$ cat src/rtl/parking_slot_allocator_if.sv
// Gate-side handshake and status bundle for the parking slot allocator.
// master = gate sensor logic, slave = allocator.
interface parking_slot_allocator_if #(
  parameter int N_SLOTS = 8,
  parameter int ID_W    = $clog2(N_SLOTS),
  parameter int CNT_W   = $clog2(N_SLOTS+1)
);
  logic               enter_req;
  logic               enter_ack;
  logic [ID_W-1:0]    enter_slot;
  logic               exit_req;
  logic [ID_W-1:0]    exit_slot;
  logic               exit_ack;
  logic               exit_err;
  logic [N_SLOTS-1:0] slot_map;
  logic [CNT_W-1:0]   occupancy;
  logic               full;
  logic               empty;

  modport master (
    output enter_req, exit_req, exit_slot,
    input  enter_ack, enter_slot, exit_ack, exit_err, slot_map, occupancy, full, empty
  );
  modport slave (
    input  enter_req, exit_req, exit_slot,
    output enter_ack, enter_slot, exit_ack, exit_err, slot_map, occupancy, full, empty
  );
endinterface

$ cat src/rtl/parking_slot_allocator.sv
// Parking bay allocator: entry/exit handshake FSMs, occupancy map and count.
// Define PARK_ROUND_ROBIN_EN to rotate the bay search start after each grant.
module parking_slot_allocator #(
  parameter int N_SLOTS = 8,
  parameter int ID_W    = $clog2(N_SLOTS),
  parameter int CNT_W   = $clog2(N_SLOTS+1)
) (
  input  logic clk,
  input  logic rst_n,
  parking_slot_allocator_if.slave bus
);
  typedef enum logic [1:0] {IDLE, RESP, DROP} ch_state_t;

  localparam logic [ID_W:0]    N_ID  = (ID_W+1)'(N_SLOTS);
  localparam logic [CNT_W-1:0] N_CNT = CNT_W'(N_SLOTS);

  ch_state_t          en_st, en_nx, ex_st, ex_nx;
  logic               en_go, ex_go, ex_hit, found;
  logic [N_SLOTS-1:0] slot_map, free_rot, set_mask, clr_mask;
  logic [ID_W-1:0]    off, pick, e_slot;
  logic [CNT_W-1:0]   occ, occ_nx;
  logic               full_q, empty_q, e_ack, x_ack, x_err;

`ifdef PARK_ROUND_ROBIN_EN
  logic [ID_W-1:0] rr_ptr;
  logic [ID_W:0]   pick_sum;

  // Search the free map rotated so that bit 0 is the pointer position.
  always_comb begin
    free_rot = N_SLOTS'({~slot_map, ~slot_map} >> rr_ptr);
    pick_sum = {1'b0, rr_ptr} + {1'b0, off};
    if (pick_sum >= N_ID) pick_sum = pick_sum - N_ID;
    pick = pick_sum[ID_W-1:0];
  end

  always_ff @(posedge clk or negedge rst_n)
    if (!rst_n)     rr_ptr <= '0;
    else if (en_go) rr_ptr <= (pick == ID_W'(N_SLOTS-1)) ? '0 : pick + ID_W'(1);
`else
  always_comb begin
    free_rot = ~slot_map;
    pick     = off;
  end
`endif

  always_comb begin
    found = 1'b0;
    off   = '0;
    for (int k = 0; k < N_SLOTS; k++)
      if (!found && free_rot[k]) begin
        found = 1'b1;
        off   = ID_W'(k);
      end
  end

  // Out-of-range indices never match a bit, so they fall through to err.
  always_comb begin
    ex_hit = 1'b0;
    for (int i = 0; i < N_SLOTS; i++)
      if (bus.exit_slot == ID_W'(i) && slot_map[i]) ex_hit = 1'b1;
  end

  always_comb begin
    en_nx = en_st;
    ex_nx = ex_st;
    en_go = 1'b0;
    ex_go = 1'b0;
    case (en_st)
      IDLE:    if (bus.enter_req && !full_q && found) begin en_go = 1'b1; en_nx = RESP; end
      RESP:    en_nx = DROP;
      DROP:    if (!bus.enter_req) en_nx = IDLE;
      default: en_nx = IDLE;
    endcase
    case (ex_st)
      IDLE:    if (bus.exit_req) begin ex_go = 1'b1; ex_nx = RESP; end
      RESP:    ex_nx = DROP;
      DROP:    if (!bus.exit_req) ex_nx = IDLE;
      default: ex_nx = IDLE;
    endcase
  end

  // The granted bay was free before the edge, so it never collides with a release.
  always_comb begin
    set_mask = en_go ? (N_SLOTS'(1) << pick) : '0;
    clr_mask = (ex_go && ex_hit) ? (N_SLOTS'(1) << bus.exit_slot) : '0;
    case ({en_go, ex_go && ex_hit})
      2'b10:   occ_nx = occ + CNT_W'(1);
      2'b01:   occ_nx = occ - CNT_W'(1);
      default: occ_nx = occ;
    endcase
  end

  always_ff @(posedge clk or negedge rst_n)
    if (!rst_n) begin
      en_st <= IDLE;
      ex_st <= IDLE;
    end else begin
      en_st <= en_nx;
      ex_st <= ex_nx;
    end

  always_ff @(posedge clk or negedge rst_n)
    if (!rst_n) begin
      slot_map <= '0;
      occ      <= '0;
      full_q   <= 1'b0;
      empty_q  <= 1'b1;
      e_ack    <= 1'b0;
      x_ack    <= 1'b0;
      x_err    <= 1'b0;
      e_slot   <= '0;
    end else begin
      slot_map <= (slot_map & ~clr_mask) | set_mask;
      occ      <= occ_nx;
      full_q   <= (occ_nx == N_CNT);
      empty_q  <= (occ_nx == '0);
      e_ack    <= en_go;
      x_ack    <= ex_go && ex_hit;
      x_err    <= ex_go && !ex_hit;
      if (en_go) e_slot <= pick;
    end

  assign bus.enter_ack  = e_ack;
  assign bus.enter_slot = e_slot;
  assign bus.exit_ack   = x_ack;
  assign bus.exit_err   = x_err;
  assign bus.slot_map   = slot_map;
  assign bus.occupancy  = occ;
  assign bus.full       = full_q;
  assign bus.empty      = empty_q;
endmodule

$ cat src/flat_wrapper.sv
// flat-port wrapper written by rule: the top's interface ports become plain ports
module parking_slot_allocator_flat 
#(
  parameter int N_SLOTS = 8,
  parameter int ID_W    = $clog2(N_SLOTS),
  parameter int CNT_W   = $clog2(N_SLOTS+1)
)
  (clk, rst_n, bus_enter_req, bus_exit_req, bus_exit_slot, bus_enter_ack, bus_enter_slot, bus_exit_ack, bus_exit_err, bus_slot_map, bus_occupancy, bus_full, bus_empty);
  parking_slot_allocator_if #(.N_SLOTS(N_SLOTS), .ID_W(ID_W), .CNT_W(CNT_W)) bus_i ();
  input  logic clk;
  input  logic rst_n;
  input wire logic [$bits(bus_i.enter_req)-1:0] bus_enter_req;
  input wire logic [$bits(bus_i.exit_req)-1:0] bus_exit_req;
  input wire logic [$bits(bus_i.exit_slot)-1:0] bus_exit_slot;
  output wire logic [$bits(bus_i.enter_ack)-1:0] bus_enter_ack;
  output wire logic [$bits(bus_i.enter_slot)-1:0] bus_enter_slot;
  output wire logic [$bits(bus_i.exit_ack)-1:0] bus_exit_ack;
  output wire logic [$bits(bus_i.exit_err)-1:0] bus_exit_err;
  output wire logic [$bits(bus_i.slot_map)-1:0] bus_slot_map;
  output wire logic [$bits(bus_i.occupancy)-1:0] bus_occupancy;
  output wire logic [$bits(bus_i.full)-1:0] bus_full;
  output wire logic [$bits(bus_i.empty)-1:0] bus_empty;
  assign bus_i.enter_req = bus_enter_req;
  assign bus_i.exit_req = bus_exit_req;
  assign bus_i.exit_slot = bus_exit_slot;
  assign bus_enter_ack = bus_i.enter_ack;
  assign bus_enter_slot = bus_i.enter_slot;
  assign bus_exit_ack = bus_i.exit_ack;
  assign bus_exit_err = bus_i.exit_err;
  assign bus_slot_map = bus_i.slot_map;
  assign bus_occupancy = bus_i.occupancy;
  assign bus_full = bus_i.full;
  assign bus_empty = bus_i.empty;
  parking_slot_allocator #(.N_SLOTS(N_SLOTS), .ID_W(ID_W), .CNT_W(CNT_W)) u_core (.clk(clk), .rst_n(rst_n), .bus(bus_i));
endmodule
$ cat config.mk
export PLATFORM = ihp-sg13g2
export DESIGN_NAME = parking_slot_allocator_flat
export DESIGN_NICKNAME = d
export VERILOG_FILES = /design/src/rtl/parking_slot_allocator_if.sv /design/src/rtl/parking_slot_allocator.sv /design/src/flat_wrapper.sv
export SDC_FILE = /design/constraint.sdc
export NUM_CORES = 1
export LEC_CHECK = 0
export BUFFER_PORTS_ARGS = -buffer_cell sg13g2_buf_2
export CAP_MARGIN = 20
export CORE_MARGIN = 17
export CORE_UTILIZATION = 49
export CTS_CLUSTER_DIAMETER = 120
export DETAILED_ROUTE_END_ITERATION = 12
export PLACE_DENSITY = 0.76
export RECOVER_POWER = 50
export SETUP_SLACK_MARGIN = 0.5
export SLEW_MARGIN = 20
export SYNTH_ARGS = -nofsm -noshare
export SYNTH_HDL_FRONTEND = slang
export SYNTH_SLANG_ARGS = --single-unit
export TNS_END_PERCENT = 5
$ cat constraint.sdc
create_clock -name clk -period 1.4 [get_ports clk]
set_clock_uncertainty 0.1 [all_clocks]
set_input_delay 0.21 -clock clk [delete_from_list [all_inputs] [get_ports clk]]
set_output_delay 0.21 -clock clk [all_outputs]
set_load 0.05 [all_outputs]
==> results by group <==
Yosys
  • Yosys reg bits: 24
  • Post-Syn Area per Cell: 17.2 sq um
  • Syn Nets: 139
  • Post-synth cell types: 28
  • Post-Synthesis Cells: 132
  • Ys flop type: dfrbpq_1
  • Synth Cell Area: 0.00227 sq mm
  • Seq/Total Area, Yosys: 0.519
  • Syn. warnings: 1

Timing
  • Final setup TNS: 0 ns
  • Worst-Margin Slew: 0.239 ns
  • Period Utilization, post-route: 0.922
  • Crit path time final: 1.29 ns
  • Fmax: 0.775 GHz
  • Max-fanout violation count: 0
  • Max-slew violation count: 0
  • Max-slew headroom: 0.905
  • Hold WS: 0.0976 ns
  • Hold Fails Final Rpt: 0
  • RSZ-0062 raised after global routing: true
  • Final setup violation count: 0

Cells and area
  • # diodes: 0
  • Fin util: 0.630
  • # nets final: 196
  • # fillers: 223
  • Post-route cell area: 0.00274 sq mm
  • Commonest non-fill, non-tap cell in the layout: buf_1
  • Syn-to-layout area delta: 21.0%
  • Most frequent cells in the layout: 35 x buf_1, 25 x buf_2, 16 x dfrbpq_1, 11 x inv_1
  • Final std cells w/o fill: 190
  • Share of cells above drive strength 1: 0.200

Drt
  • Total routed wirelength: 4520 um
  • DRT iter0 DRCs: 63
  • Antenna Nets Post-Route: 0
  • Vias: 1174
  • DR vias/cell: 6.18
  • Initial DRT Pass Iterations: 4
  • WL Metal4: 183 um
  • WL Metal3: 2060 um
  • Post-route DRC: 0
  • Routed length on Metal2: 2270 um
  • Drt wl/cell: 23.8 um

Critical path
  • Crit Path Max Fanout: 5
  • Startpoint types: flop
  • Crit path max-delay cell type: dfrbpq_2
  • Crit path top cell by count: a22oi_1
  • Buffers & Inverters on Critical Path: 1
  • R2r setup slk: 0.11 ns
  • CP delay by family, top: compound AO/OA/AOI/OAI gates
  • Critical Path, Cell by Cell: mux2_2, a22oi_1, and3_1, a21o_1, buf_1, a22oi_1, o21ai_1
  • Max incr delay on CP: 0.23 ns
  • Req. time, crit path: 1.38 ns
  • CP arrival: 1.28 ns
  • R2R cell count: 7
  • RR Endpoint: u_core.bus.full$_DFF_PN0_
  • Worst Path Class, Setup: flop to flop
  • Crit. End Element: flop
  • Worst R2R Start: u_core.bus.slot_map[3]$_DFF_PN0_

Global route
  • Total GRT Usage: 0.0641
  • First-pass GRT wire length: 7360 um
  • Initial antenna violation count: 0
  • Vias in the first global route: 1175
  • Overflow left after global routing: 0
  • Pin count of the biggest net entering global routing: 9

Hold path
  • Min-Delay Endpoint: u_core.en_st[1]$_DFFE_PN0P_
  • Hold crit path type: input port to flop
  • Hold path depth: 3
  • Min-delay src: bus_enter_req

Clock tree
  • Root buf cell: buf_2
  • Number of CTS-inserted buffers: 5
  • Clk sink count: 24
  • CTS clk-pin slew, worst paths: 0.08 ns
  • CTS hold repair buffers: 0
  • TritonCTS clock tree: done
  • H-tree levels: 2
  • Worst-skew pair later-pin latency: 0.20 ns
  • Clock buffer depth: 2

Placement
  • Post-DP HPWL: 3460 um
  • PortBufs: 26
  • Placer congestion estimate: 0.471
  • Placed inst area: 0.00265 sq mm
  • Dpl cells: 177

Floorplan
  • Well Taps: 0
  • Die ar.: 0.0104 sq mm
  • Starting density of the core: 0.521
  • I/O pins: 27
  • Core Footprint: 0.00435 sq mm
  • Rows: 17
  • Die Wd: 102 um
  • Die Height: 102 um

Power and ir drop
  • Seq pwr share: 0.479
  • Worst vdd ir: 0.0114 V
  • Power per cell area: 1130 mW/mm^2
  • NetSw: 0.00121 W
  • Combinational share of power: 0.444
  • Clock Power Share: 0.077
  • Int Pwr: 0.00190 W
  • Switch share: 0.390
  • P_leak: 116 nW

Run status
  • Status: completed

Run
  • Max cap viols: 0
## timing repair
| item | CTS | global route |
|---|---|---|
| endpoints found under the setup margin | 34 | 38 |
| setup buffers | 3 | 2 |
| endpoints found under the hold margin | 0 | 0 |
| pin swaps | 5 | 5 |
| gates resized for setup | 1 | 0 |
## flip-flops by register name, summed over array words and instances (netlist names), 2 cells and up
register	count
u_core.en_st	2
u_core.bus.enter_slot	3
u_core.bus.occupancy	4
u_core.ex_st	2
u_core.bus.slot_map	8
## Yosys cell counts (all sizes together) (2+ instances only)
cell type / n / area share
nand2: 5 / 0.016
a21oi: 11 / 0.046
dfrbpq: 24 / 0.52
a22oi: 8 / 0.038
nor3: 2 / 0.0080
o21ai: 6 / 0.024
nor2b: 7 / 0.028
mux2: 3 / 0.025
a221oi: 3 / 0.019
nor2: 10 / 0.032
inv: 11 / 0.026
buf: 2 / 0.014
xnor2: 5 / 0.032
nand4: 4 / 0.019
and3: 6 / 0.034
nor4: 3 / 0.019
and2: 8 / 0.032
a21o: 3 / 0.017
nand2b: 2 / 0.0080
nand3: 5 / 0.020
## layout make-up
class                      count  area, sq um  area share
multi-input combinational     95         1010       0.369
timing repair buffer          52          414       0.151
inverter                      11         59.9      0.0218
clock buffer                   8         67.1      0.0245
sequential                    24         1190       0.434
## worst max path at each step
stage / startpoint / end / cells after the start
after floorplan: u_core.bus.slot_map[5]$_DFF_PN0_ / u_core.bus.empty$_DFF_PN1_ / 6
after global placement: bus_enter_req / u_core.bus.empty$_DFF_PN1_ / 6
after detailed placement: bus_exit_slot[2] / u_core.bus.occupancy[2]$_DFF_PN0_ / 8
after CTS: u_core.bus.slot_map[5]$_DFF_PN0_ / u_core.bus.empty$_DFF_PN1_ / 7
after global routing: u_core.bus.slot_map[0]$_DFF_PN0_ / u_core.bus.empty$_DFF_PN1_ / 5
final: u_core.bus.slot_map[3]$_DFF_PN0_ / u_core.bus.full$_DFF_PN0_ / 7
## logic make-up after synthesis
group / share of synthesized area
xor gates and xnor gates: 0.0384
buffers and inverters: 0.0408
muxes: 0.0248
AOI/OAI and AO/OA: 0.145
and+or+nand+nor: 0.232
DFF: 0.519
## layer usage
| metal | vias up | share of wire | GRT usage |
|---|---|---|---|
| Metal5 | - | 0 | 0 |
| Metal4 | 0 | 0.041 | 0.00420 |
| Metal3 | 30 | 0.46 | 0.102 |
| Metal2 | 540 | 0.50 | 0.158 |
| Metal1 | 604 | - | - |
## worst reg2reg max path, stage delays in order, from the launching register on
cell and delay [ns]:
dfrbpq_2 0.23, mux2_2 0.14, a22oi_1 0.16, and3_1 0.16, a21o_1 0.15, buf_1 0.10, a22oi_1 0.07, o21ai_1 0.05
## stage by stage
stage	setup slack (ns)	total power (W)
5_1_grt	0.0210	0.00330
2_1_floorplan	0.0583	0.00245
3_3_place_gp	0.0277	0.00283
4_1_cts	0.120	0.00312
6_report	0.109	0.00311
3_5_place_dp	0.00621	0.00286
## power by group through the flow
stage,Clock [W],Sequential [W],Combinational [W]
detailed placement,0,0.00152,0.00133
global placement,0,0.00151,0.00132
finish,0.000240,0.00149,0.00138
global route,0.000274,0.00152,0.00151
CTS,0.000247,0.00149,0.00138
floorplan,0,0.00186,0.000590
Note: power is estimated with default switching activity, not from simulation.
